**config.mk**
```make
export PLATFORM = asap7
export DESIGN_NAME = mem_port_sequencer
export DESIGN_NICKNAME = d
export VERILOG_FILES = /design/src/rtl/mem_port_sequencer.sv
export SDC_FILE = /design/constraint.sdc
export NUM_CORES = 1
export LEC_CHECK = 0
export ABC_AREA = 1
export BUFFER_PORTS_ARGS = -buffer_cell BUFx2_ASAP7_75t_R
export CORE_UTILIZATION = 50
export CORNER = TC
export CTS_BUF_LIST = BUFx16f_ASAP7_75t_R
export DETAILED_ROUTE_END_ITERATION = 8
export GPL_TIMING_DRIVEN = 1
export PLACE_DENSITY = 0.82
export RECOVER_POWER = 25
export SKIP_CTS_REPAIR_TIMING = 1
export SLEW_MARGIN = 20
export SYNTH_ARGS = -nofsm -noshare
export SYNTH_HDL_FRONTEND = slang
export SYNTH_SLANG_ARGS = --single-unit
```
**constraint.sdc**
```tcl
# times in ps, capacitances in fF
create_clock -name clk -period 579 [get_ports clk]
set_input_delay 57.9 -clock clk [delete_from_list [all_inputs] [get_ports clk]]
set_output_delay 57.9 -clock clk [all_outputs]
set_load 3 [all_outputs]
```
**src/rtl/mem_port_sequencer.sv**
```systemverilog
`default_nettype none
// ============================================================================
// Module   : mem_port_sequencer
// Purpose  : Hands one single-port memory (S-array RAM) to NUM_CH algorithm
//            loops in turn. Channel 0 owns the port first; every time the
//            owner raises its done level the port goes dark for one gap
//            cycle and passes to the next channel. After the last channel
//            the block parks in DONE until the next start pulse.
// Ports    : clk, reset              - clock, synchronous active-high reset
//            start                   - pulse, begins a sequence from IDLE/DONE
//            ch_wren/ch_data/ch_addr - per-channel memory requests (packed)
//            ch_done                 - per-channel done level
//            ch_grant                - one-hot port ownership
//            mem_data/addr/wren      - registered memory port
//            active_ch               - current phase index
//            busy, all_done          - RUN/GAP and DONE indicators
//            timeout_err             - phase watchdog flag
// Options  : SEQ_TIMEOUT_EN - when defined, a per-phase watchdog of
//            TIMEOUT_CYCLES RUN cycles aborts the sequence into DONE.
// Revision : 1.0 - initial release
// ============================================================================
module mem_port_sequencer #(
    parameter int NUM_CH         = 3,
    parameter int DATA_W         = 8,
    parameter int ADDR_W         = 8,
    parameter int TIMEOUT_CYCLES = 65535
) (
    input  logic                                       clk,
    input  logic                                       reset,
    input  logic                                       start,
    input  logic [NUM_CH-1:0]                          ch_wren,
    input  logic [NUM_CH*DATA_W-1:0]                   ch_data,
    input  logic [NUM_CH*ADDR_W-1:0]                   ch_addr,
    input  logic [NUM_CH-1:0]                          ch_done,
    output logic [NUM_CH-1:0]                          ch_grant,
    output logic [DATA_W-1:0]                          mem_data,
    output logic [ADDR_W-1:0]                          mem_addr,
    output logic                                       mem_wren,
    output logic [((NUM_CH > 1) ? $clog2(NUM_CH) : 1)-1:0] active_ch,
    output logic                                       busy,
    output logic                                       all_done,
    output logic                                       timeout_err
);

    localparam int                c_KW     = (NUM_CH > 1) ? $clog2(NUM_CH) : 1;
    localparam logic [c_KW-1:0]   c_LAST   = c_KW'(NUM_CH - 1);
    localparam logic [NUM_CH-1:0] c_GRANT0 = NUM_CH'(1);

    localparam logic [1:0] S_IDLE = 2'd0;
    localparam logic [1:0] S_RUN  = 2'd1;
    localparam logic [1:0] S_GAP  = 2'd2;
    localparam logic [1:0] S_DONE = 2'd3;

    // Elaboration-time guard on the configuration.
    if (NUM_CH < 1 || TIMEOUT_CYCLES < 1) begin : g_bad_param
        $error("mem_port_sequencer: NUM_CH and TIMEOUT_CYCLES must be >= 1");
    end

    logic [1:0]        r_state, w_state_nxt;
    logic [c_KW-1:0]   r_k, w_k_nxt, w_k_inc;
    logic [NUM_CH-1:0] r_grant, w_grant_nxt;
    logic [DATA_W-1:0] r_mem_data, w_data_nxt;
    logic [ADDR_W-1:0] r_mem_addr, w_addr_nxt;
    logic              r_mem_wren, w_wren_nxt;

`ifdef SEQ_TIMEOUT_EN
    localparam int              c_TW      = $clog2(TIMEOUT_CYCLES + 1);
    localparam logic [c_TW-1:0] c_TO_LAST = c_TW'(TIMEOUT_CYCLES - 1);
    logic [c_TW-1:0] r_cnt, w_cnt_nxt;
    logic            r_tout, w_tout_nxt;
`endif

    assign w_k_inc = r_k + 1'b1;

    always_comb begin
        w_state_nxt = r_state;
        w_k_nxt     = r_k;
        w_grant_nxt = '0;
        w_data_nxt  = r_mem_data;
        w_addr_nxt  = r_mem_addr;
        w_wren_nxt  = 1'b0;
`ifdef SEQ_TIMEOUT_EN
        // Counter only advances in RUN; any other state leaves it cleared,
        // so every entry into RUN starts the phase from zero.
        w_cnt_nxt   = '0;
        w_tout_nxt  = r_tout;
`endif
        case (r_state)
            S_IDLE, S_DONE: begin
                if (start) begin
                    w_state_nxt = S_RUN;
                    w_k_nxt     = '0;
                    w_grant_nxt = c_GRANT0;
`ifdef SEQ_TIMEOUT_EN
                    w_tout_nxt  = 1'b0;
`endif
                end
            end
            S_RUN: begin
                w_grant_nxt = r_grant;
                if (ch_done[r_k]) begin
                    // Done cycle: this cycle's request is dropped and the
                    // port address/data freeze on their last values.
                    w_grant_nxt = '0;
                    w_state_nxt = S_GAP;
`ifdef SEQ_TIMEOUT_EN
                end else if (r_cnt == c_TO_LAST) begin
                    w_grant_nxt = '0;
                    w_state_nxt = S_DONE;
                    w_tout_nxt  = 1'b1;
`endif
                end else begin
                    w_data_nxt = ch_data[r_k*DATA_W +: DATA_W];
                    w_addr_nxt = ch_addr[r_k*ADDR_W +: ADDR_W];
                    w_wren_nxt = ch_wren[r_k];
`ifdef SEQ_TIMEOUT_EN
                    w_cnt_nxt  = r_cnt + 1'b1;
`endif
                end
            end
            S_GAP: begin
                if (r_k == c_LAST) begin
                    w_state_nxt = S_DONE;
                end else begin
                    w_state_nxt = S_RUN;
                    w_k_nxt     = w_k_inc;
                    w_grant_nxt = c_GRANT0 << w_k_inc;
                end
            end
            default: w_state_nxt = S_IDLE;
        endcase
    end

    always_ff @(posedge clk) begin
        if (reset) begin
            r_state    <= S_IDLE;
            r_k        <= '0;
            r_grant    <= '0;
            r_mem_data <= '0;
            r_mem_addr <= '0;
            r_mem_wren <= 1'b0;
        end else begin
            r_state    <= w_state_nxt;
            r_k        <= w_k_nxt;
            r_grant    <= w_grant_nxt;
            r_mem_data <= w_data_nxt;
            r_mem_addr <= w_addr_nxt;
            r_mem_wren <= w_wren_nxt;
        end
    end

`ifdef SEQ_TIMEOUT_EN
    always_ff @(posedge clk) begin
        if (reset) begin
            r_cnt  <= '0;
            r_tout <= 1'b0;
        end else begin
            r_cnt  <= w_cnt_nxt;
            r_tout <= w_tout_nxt;
        end
    end
    assign timeout_err = r_tout;
`else
    assign timeout_err = 1'b0;
`endif

    assign ch_grant  = r_grant;
    assign mem_data  = r_mem_data;
    assign mem_addr  = r_mem_addr;
    assign mem_wren  = r_mem_wren;
    assign active_ch = r_k;
    assign busy      = (r_state == S_RUN) || (r_state == S_GAP);
    assign all_done  = (r_state == S_DONE);

endmodule
`default_nettype wire

```
==> results of run 1 <==
==> worst max-delay path, delay by kind of cell, from the launching register on <==
| kind | cells | cell delay, ps |
|---|---|---|
| AO/OA/AOI/OAI | 2 | 48 |
| AND/OR/NAND/NOR | 3 | 179 |
| flip-flops | 1 | 108 |
==> placed cells by master, fill, tap and decap left out <==
cell type   n
AO21x1      1
AND2x2      1
OAI21x1    40
NOR2x1     23
AND3x1      2
DFFHQNx1   24
OR3x1       2
NAND2x1    22
BUFx2      80
OAI22x1    16
BUFx16f     3
BUFx3       4
NAND2x2     2
AOI22x1     1
TIELOx1     1
INVx2       4
INVx1      41
NOR2x2      2
AOI21x1    23
XOR2x2      1
==> Yosys cell counts (2+ instances only) <==
| master | count |
|---|---|
| NOR2x1 | 23 |
| BUFx3 | 6 |
| AND3x1 | 2 |
| OAI22x1 | 16 |
| BUFx2 | 6 |
| AOI21x1 | 23 |
| OAI21x1 | 40 |
| NAND2x2 | 2 |
| BUFx6f | 3 |
| OR3x1 | 2 |
| NOR2x2 | 2 |
| BUFx4f | 2 |
| DFFHQNx1 | 24 |
| INVx2 | 3 |
| NAND2x1 | 22 |
| INVx1 | 41 |
==> logic make-up after synthesis <==
logic type	Yosys count	share of synthesized area, %
other cells	1	0.170
buf+inv	61	14.0
simple gates	54	19.3
xor+xnor	1	0.625
compound gates	81	38.6
flops	24	27.3
==> per-stage QoR <==
| stage | cells | hold slack [ps] | total power, mW | util, % |
|---|---|---|---|---|
| after floorplan | 222 | 64.3 | 0.107 | - |
| after global placement | 341 | 62.6 | 0.119 | 63.4 |
| after detailed placement | 341 | 63.3 | 0.120 | 63.4 |
| after CTS | 345 | 50.8 | 0.174 | 65.5 |
| after global routing | 345 | 52.5 | 0.178 | 65.5 |
| final | 345 | 51.2 | 0.173 | 65.5 |
==> worst paths after layout <==
check               start          end  slack [ps]  depth (start not counted)
max          active_ch[1]  ch_grant[0]         232                          5
min                 start  ch_grant[0]          51                          3
max reg2reg  active_ch[1]  ch_grant[0]         232                          5
min reg2reg   mem_addr[0]  mem_addr[0]          63                          3
==> cell type report <==
| class | count | share of cell area (%) |
|---|---|---|
| Multi-Input combinational cell | 136 | 45.9 |
| Inverter | 44 | 6.01 |
| Sequential cell | 24 | 21.4 |
| Clock inverter | 1 | 0.178 |
| Tap cell | 52 | 4.63 |
| Tie cell | 1 | 0.134 |
| Clock buffer | 3 | 2.94 |
| Timing Repair Buffer | 84 | 18.9 |
==> metal layers <==
metal,global-route usage (%),up-vias
M1,-,846
M7,0,-
M2,15.3,1015
M5,4.90,0
M4,3.16,58
M3,16.9,110
M6,0,0
==> sequential cells by signal (all words and copies together) (netlist names) <==
register / count
mem_data: 8
r_state: 2
active_ch: 2
mem_addr: 8
ch_grant: 3
mem_wren: 1
==> power groups by stage <==
stage,Combinational [mW],Sequential [mW],Clock [mW]
5_1_grt,0.0624,0.0594,0.0563
3_5_place_dp,0.0593,0.0605,0
6_report,0.0591,0.0592,0.0548
3_3_place_gp,0.0588,0.0604,0
4_1_cts,0.0596,0.0593,0.0549
2_1_floorplan,0.0478,0.0594,0
==> impl_metrics.env, run 1 <==
export IMPL_run_status="finished, final reports clean"
export IMPL_n_antenna_cell=0
export IMPL_wl_m2_um=170
export IMPL_min_period_ps=347
export IMPL_drt_pass1_iterations=2
export IMPL_vias_per_cell=5.88
export IMPL_cap_violations=0
export IMPL_ant_nets=0
export IMPL_synthDistinctLibCells=21
export IMPL_dpl_instance_area_um2=31.7
export IMPL_cp_required_ps=607
export IMPL_fillCellCount=281
export IMPL_grt_max_degree=23
export IMPL_period_share_pct=59.9
export IMPL_cts_sinks=24
export IMPL_grt_usage_pct=8.26
export IMPL_final_layout_size_suffix_gt1_share_pct=33.1
export IMPL_htreeDepth=1
export IMPL_routed_top_layer="M5"
export IMPL_cts_tree="built"
export IMPL_vias=2029
export IMPL_hold_viol=0
export IMPL_slowest_stage="DFFHQNx1"
export IMPL_syn_avg_cell_area_um2=0.116
export IMPL_wirelength_um=522
export IMPL_pre_cts_slack_ps=235
export IMPL_design_area_um2=32.8
export IMPL_setup_viol=0
export IMPL_num_rows=26
export IMPL_port_buffers=80
export IMPL_synth_nets=279
export IMPL_finalWeightedCongestion=0.501
export IMPL_wl_m4_um=43
export IMPL_crit_top_cell="NOR2x2"
export IMPL_cts_buffer_depth=2
export IMPL_critical_path_class="reg2reg"
export IMPL_m3_length_um=256
export IMPL_ys_warn_count=1
export IMPL_crit_fanout=20
export IMPL_worstPathCellList="OAI21x1 -> NOR2x2 -> NOR2x2 -> NAND2x1 -> AOI21x1"
export IMPL_syn2layout_area_growth_pct=27.6
export IMPL_io_pins=82
export IMPL_finalMaxSlewViolations=0
export IMPL_yosys_area_top_type_share_pct=27.3
export IMPL_slowest_delay_ps=109
export IMPL_timing_final_ws_setup_ps=232
export IMPL_final_nets=351
export IMPL_pwr_share_comb_pct=34.1
export IMPL_grt_pass1_vias=2137
export IMPL_sw_frac_of_total_pct=33.9
export IMPL_critPathLaunchType="flop"
export IMPL_dieWidth_um=9.17
export IMPL_p_sw_mw=0.0587
export IMPL_finClkSkew_ps=1.16
export IMPL_syn_instance_count=222
export IMPL_route_detailed_drc=0
export IMPL_p_per_area_nw_per_um2=5280
export IMPL_seq_area_um2=7.00
export IMPL_p_int_mw=0.114
export IMPL_clock_latency_ps=36
export IMPL_dp_hpwl_um=415
export IMPL_cts_buffers=3
export IMPL_vdd_ir_drop_max_v=0.00196
export IMPL_relSlewSlack_pct=55.4
export IMPL_clock_power_share_pct=31.7
export IMPL_grt_overflow=0
export IMPL_grt_pass1_wl_um=917
export IMPL_setup_tns_ps=0
export IMPL_cp_data_arrival_time_ps=375
export IMPL_drt_iter0_markers=35
export IMPL_start_util_pct=51.3
export IMPL_power_leakage_nw=28.5
export IMPL_ys_top_cells_by_area="DFFHQNx1, OAI21x1, AOI21x1, OAI22x1, NOR2x1"
export IMPL_synthArstFlopShare_pct=0
export IMPL_routedWlPerCell_um=1.51
export IMPL_fp_coreArea_um2=50.0
export IMPL_worst_pin_slew_ps=143
export IMPL_grt_setup_unrepaired="no"
export IMPL_pwr_share_seq_pct=34.2
export IMPL_hold_path_class="in2reg"
export IMPL_cp_end_kind="flop"
export IMPL_die_y_um=9.17
export IMPL_syn_area_um2=25.7
export IMPL_synthFlopType="DFFHQNx1"
export IMPL_multi_input_area_um2=15.0
export IMPL_cts_clk_slew_worst_paths_ps=11
export IMPL_ys_seq_elements=24
export IMPL_die_area_um2=84.0
export IMPL_synth_top_area_cell="DFFHQNx1"
export IMPL_synth_yosys_seq_area_share_pct=27.3
export IMPL_max_freq_ghz=2.88
export IMPL_clockRootBuffer="BUFx16f"
Power figures use the tool's default switching activity.
==> run 2: changes to the inputs <==
==> constraint.sdc (replaced) <==
# times in ps, capacitances in fF
create_clock -name clk -period 328 [get_ports clk]
set_input_delay 32.8 -clock clk [delete_from_list [all_inputs] [get_ports clk]]
set_output_delay 32.8 -clock clk [all_outputs]
set_load 3 [all_outputs]
==> impl_metrics.env, run 2 (same netlist as run 1, synthesis figures left out) <==
export IMPL_grt_usage_pct=8.00
export IMPL_cp_required_ps=348
export IMPL_crit_fanout=20
export IMPL_r2r_setup_slack_ps=71
export IMPL_vdd_ir_drop_max_v=0.00323
export IMPL_p_int_mw=0.203
export IMPL_min_period_ps=257
export IMPL_layout_common_cells="BUFx2, INVx1, OAI21x1"
export IMPL_relSlewSlack_pct=58.1
export IMPL_final_nets=354
export IMPL_cts_buffers=3
export IMPL_cts_sinks=24
export IMPL_syn2layout_area_growth_pct=28.6
export IMPL_htreeDepth=1
export IMPL_fp_coreArea_um2=50.0
export IMPL_clock_power_share_pct=31.4
export IMPL_cp_data_arrival_time_ps=277
export IMPL_finalWeightedCongestion=0.507
export IMPL_p_sw_mw=0.103
export IMPL_io_pins=82
export IMPL_routedWlPerCell_um=1.48
export IMPL_critical_path_class="reg2reg"
export IMPL_dieWidth_um=9.17
export IMPL_die_y_um=9.17
export IMPL_sw_frac_of_total_pct=33.7
export IMPL_grt_setup_unrepaired="no"
export IMPL_cts_tree="built"
export IMPL_finalMaxSlewViolations=0
export IMPL_grt_pass1_vias=2203
export IMPL_route_detailed_drc=0
export IMPL_cts_buffer_depth=2
export IMPL_run_status="finished, final reports clean"
export IMPL_cts_clk_slew_worst_paths_ps=11
export IMPL_start_util_pct=51.3
export IMPL_max_freq_ghz=3.89
export IMPL_period_share_pct=78.3
export IMPL_die_area_um2=84.0
export IMPL_utilization_pct=66.0
export IMPL_clockRootBuffer="BUFx16f"
export IMPL_setup_tns_ps=0
export IMPL_grt_overflow=0
export IMPL_cap_violations=0
export IMPL_hold_path_class="in2reg"
export IMPL_drt_pass1_iterations=3
export IMPL_p_per_area_nw_per_um2=9260
export IMPL_cp_end_kind="flop"
export IMPL_hold_viol=0
export IMPL_power_leakage_nw=29.0
export IMPL_num_rows=26
export IMPL_n_antenna_cell=0
export IMPL_final_common_cell="BUFx2"
export IMPL_ant_nets=0
export IMPL_final_layout_size_suffix_gt1_share_pct=33.8
export IMPL_wirelength_um=514
export IMPL_worst_pin_slew_ps=134
export IMPL_critPathLaunchType="flop"
export IMPL_pwr_share_comb_pct=34.9
export IMPL_dp_hpwl_um=424
export IMPL_finClkSkew_ps=1.48
export IMPL_grt_pass1_wl_um=888
export IMPL_grt_max_degree=23
export IMPL_clock_latency_ps=37
export IMPL_vias_per_cell=5.94
export IMPL_port_buffers=80
export IMPL_setup_viol=0
export IMPL_vias=2068
export IMPL_pwr_share_seq_pct=33.7
export IMPL_drt_iter0_markers=13
-- run 2: cell count changes in the layout (fill, tap and decap cells not counted), sizes merged --
cell / before / now
BUF: 87 / 90
-- run 2: final cells by class --
type,instances,area [um2]
tap,52,1.52
tie,1,0.0437
fill,298,17.0
clock buffer,3,0.962
clock inverter,1,0.0583
multi-input combinational,136,15.0
timing repair buffer,87,6.44
sequential,24,7.00
inverter,44,1.97
-- run 2: stage by stage --
stage	area (um2)	cells	setup slack [ps]	hold slack, ps	power [mW]
3_5_place_dp	32.0	344	71.8	63.9	0.212
5_1_grt	33.0	348	56.8	27.1	0.315
4_1_cts	33.0	348	69.8	26.1	0.307
6_report	33.0	348	71.0	25.8	0.306
3_3_place_gp	32.0	344	75.8	63.2	0.212
2_1_floorplan	25.7	222	87.2	41.4	0.189
-- run 2: worst paths after layout --
kind | endpoint | cells after the start | start
max | mem_addr[1] | 6 | active_ch[0]
min | ch_grant[0] | 3 | start
max reg2reg | mem_addr[1] | 6 | active_ch[0]
min reg2reg | mem_addr[0] | 3 | mem_addr[0]
-- run 2: power by group through the flow --
stage          combinational (mW)  sequential (mW)  clock, mW
2_1_floorplan              0.0844            0.105          0
3_3_place_gp                0.106            0.105          0
3_5_place_dp                0.107            0.105          0
4_1_cts                     0.107            0.103     0.0964
5_1_grt                     0.112            0.103     0.0992
6_report                    0.107            0.103     0.0961
-- run 2: worst max-delay path, stage by stage (launching register included) --
cell	delay, ps
DFFHQNx1	52
BUFx3	45
NAND2x2	26
OAI21x1	19
NOR2x2	58
NAND2x1	20
AOI21x1	16
-- run 2: metal layers --
metal | part of all wire (%) | routed length, um | GRT usage, %
M2 | 34 | 176 | 14.9
M3 | 49 | 250 | 16.4
M4 | 6.8 | 35 | 2.44
M5 | 9.9 | 51 | 5.31
M6 | 0 | 0 | 0
M7 | 0 | 0 | 0
==> run 3: changes to the inputs <==
--- a/config.mk
+++ b/config.mk
@@ -5,9 +5,9 @@
 export SDC_FILE = /design/constraint.sdc
 export NUM_CORES = 1
 export LEC_CHECK = 0
-export ABC_AREA = 1
+export ABC_AREA = 0
 export BUFFER_PORTS_ARGS = -buffer_cell BUFx2_ASAP7_75t_R
-export CORE_UTILIZATION = 50
+export CORE_UTILIZATION = 48
 export CORNER = TC
 export CTS_BUF_LIST = BUFx16f_ASAP7_75t_R
 export DETAILED_ROUTE_END_ITERATION = 8
==> constraint.sdc (replaced) <==
# times in ps, capacitances in fF
create_clock -name clk -period 250 [get_ports clk]
set_input_delay 25 -clock clk [delete_from_list [all_inputs] [get_ports clk]]
set_output_delay 25 -clock clk [all_outputs]
set_load 3 [all_outputs]
==> impl_metrics.env, run 3 <==
export IMPL_startpoint="active_ch[0]"
export IMPL_pwr_share_comb_pct=27.6
export IMPL_grt_max_degree=22
export IMPL_drt_iter0_markers=20
export IMPL_p_sw_mw=0.0949
export IMPL_run_status="finished, final reports clean"
export IMPL_cts_buffers=3
export IMPL_cts_clk_slew_worst_paths_ps=11
export IMPL_dpl_instance_area_um2=28.8
export IMPL_worst_pin_slew_ps=64.8
export IMPL_yosys_area_top_type_share_pct=32.0
export IMPL_die_y_um=8.75
export IMPL_synth_top_area_cell="DFFHQNx1"
export IMPL_synth_yosys_seq_area_share_pct=32.0
export IMPL_routedWlPerCell_um=1.58
export IMPL_synth_xor_area_share_pct=0.733
export IMPL_layout_common_cells="BUFx2, DFFHQNx1, INVx1"
export IMPL_fp_coreArea_um2=43.4
export IMPL_worst_r2r_cell_count=7
export IMPL_period_share_pct=93.9
export IMPL_vias=1854
export IMPL_clock_latency_ps=37
export IMPL_max_freq_ghz=4.26
export IMPL_start_util_pct=50.4
export IMPL_htreeDepth=1
export IMPL_route_detailed_drc=0
export IMPL_final_nets=320
export IMPL_synthArstFlopShare_pct=0
export IMPL_die_area_um2=76.6
export IMPL_synth_nets=240
export IMPL_clockRootBuffer="BUFx16f"
export IMPL_synth_compound_area_share_pct=40.6
export IMPL_wirelength_um=490
export IMPL_grt_pass1_vias=1836
export IMPL_ys_seq_elements=24
export IMPL_critPathLaunchType="flop"
export IMPL_p_int_mw=0.267
export IMPL_design_area_um2=29.8
export IMPL_synth_common_cells="DFFHQNx1, INVx1, AND2x2"
export IMPL_r2r_start="active_ch[0]"
export IMPL_vdd_ir_drop_max_v=0.00398
export IMPL_dp_hpwl_um=399
export IMPL_yosysMostFrequentCell="DFFHQNx1"
export IMPL_hold_path_class="in2reg"
export IMPL_hold_viol=0
export IMPL_cap_violations=0
export IMPL_p_per_area_nw_per_um2=12200
export IMPL_synthDistinctLibCells=26
export IMPL_ys_top_cells_by_area="DFFHQNx1, AOI21x1, AO22x1, OA21x2, AND2x2"
export IMPL_relSlewSlack_pct=79.7
export IMPL_port_buffers=80
export IMPL_grt_pass1_wl_um=791
export IMPL_r2r_setup_slack_ps=15
export IMPL_finalWeightedCongestion=0.494
export IMPL_timing_final_ws_setup_ps=15.2
export IMPL_drt_pass1_iterations=4
export IMPL_synthAdderAreaFrac_pct=0.600
export IMPL_io_pins=82
export IMPL_grt_usage_pct=7.97
export IMPL_setup_tns_ps=0
export IMPL_synthFlopType="DFFHQNx1"
export IMPL_final_common_cell="BUFx2"
export IMPL_power_leakage_nw=27.1
export IMPL_grt_overflow=0
export IMPL_pwr_share_seq_pct=37.5
export IMPL_critPathCapture="mem_data[1]"
export IMPL_clock_power_share_pct=34.9
export IMPL_synth_simple_area_share_pct=13.8
export IMPL_finClkSkew_ps=1.88
export IMPL_cts_buffer_depth=2
export IMPL_num_rows=24
export IMPL_final_layout_size_suffix_gt1_share_pct=54.6
export IMPL_cts_sinks=24
export IMPL_dieWidth_um=8.75
export IMPL_fin_total_pwr_mw=0.362
export IMPL_finalMaxSlewViolations=0
export IMPL_r2r_end="mem_data[1]"
export IMPL_syn_avg_cell_area_um2=0.120
export IMPL_pre_cts_slack_ps=12.6
export IMPL_ant_nets=0
export IMPL_crit_fanout=20
export IMPL_cp_end_kind="flop"
export IMPL_sw_frac_of_total_pct=26.2
export IMPL_cp_data_arrival_time_ps=260
export IMPL_hold_start="ch_wren[1]"
export IMPL_vias_per_cell=5.98
export IMPL_synth_comb_area_leader="compound AO/OA/AOI/OAI gates"
export IMPL_cp_required_ps=275
export IMPL_syn2layout_area_growth_pct=36.1
export IMPL_syn_instance_count=183
export IMPL_critical_path_class="reg2reg"
export IMPL_fillCellCount=280
export IMPL_n_antenna_cell=0
export IMPL_syn_area_um2=21.9
export IMPL_cts_tree="built"
export IMPL_grt_setup_unrepaired="no"
export IMPL_ys_warn_count=1
export IMPL_min_period_ps=235
export IMPL_setup_viol=0
-- run 3: cell count changes after synthesis, sizes merged, moves of 18 or more --
cell and delta:
AND2 +21, AO21 +18, INV -19, NAND2 -23
NOR2 -19, OA21 +20, OAI21 -39
-- run 3: power by group through the flow --
stage / combinational, mW / clock [mW] / sequential [mW]
2_1_floorplan: 0.0714 / 0 / 0.138
3_3_place_gp: 0.0993 / 0 / 0.139
3_5_place_dp: 0.100 / 0 / 0.139
4_1_cts: 0.100 / 0.127 / 0.136
5_1_grt: 0.105 / 0.131 / 0.136
6_report: 0.0999 / 0.127 / 0.136
-- run 3: layout make-up --
class	count	area (um2)	area share (%)
Multi-Input combinational cell	116	12.2	41.0
Sequential cell	24	7.00	23.5
Timing Repair Buffer	92	7.00	23.5
Tap cell	48	1.40	4.70
Inverter	25	1.12	3.77
Clock buffer	3	0.962	3.23
Clock inverter	1	0.0583	0.196
Tie cell	1	0.0437	0.147
-- run 3: metrics by stage --
stage	std cells	utilization (%)	hold slack (ps)
2_1_floorplan	183	-	34.7
3_3_place_gp	306	66.3	61.6
3_5_place_dp	306	66.3	61.9
4_1_cts	310	68.6	22.0
5_1_grt	310	68.6	23.0
6_report	310	68.6	22.8
-- run 3: kinds of logic (layout without fill, tap and decap cells) --
kind of cell	after synthesis	after routing
flip-flops	24	24
other	1	1
adder cells (fa/ha/maj)	1	1
AO/OA/AOI/OAI	80	80
XOR/XNOR	1	1
buffers and inverters	42	121
AND/OR/NAND/NOR	34	34
-- run 3: layer usage --
metal | wire length, um | share of wire (%) | track usage [%]
M3 | 221 | 45 | 15.7
M6 | 0 | 0 | 0
M7 | 0 | 0 | 0
M4 | 50 | 10 | 3.43
M5 | 52 | 11 | 5.22
M2 | 165 | 34 | 14.9
-- run 3: how the worst min path moves through the flow --
stage                       endpoint  slack (ps)  cells after the start
after global routing      r_state[0]          23                      2
final                       mem_wren          23                      4
after detailed placement    mem_wren          62                      4
after CTS                 r_state[0]          22                      2
after floorplan           r_state[0]          35                      2
after global placement      mem_wren          62                      4
-- run 3: critical path, stage by stage, from the launching register on --
cell and delay [ps]:
DFFHQNx1 56, BUFx3 24, INVx2 8, AO21x1 20
AO221x1 41, BUFx6f 32, AOI21x1 15, OA21x2 24
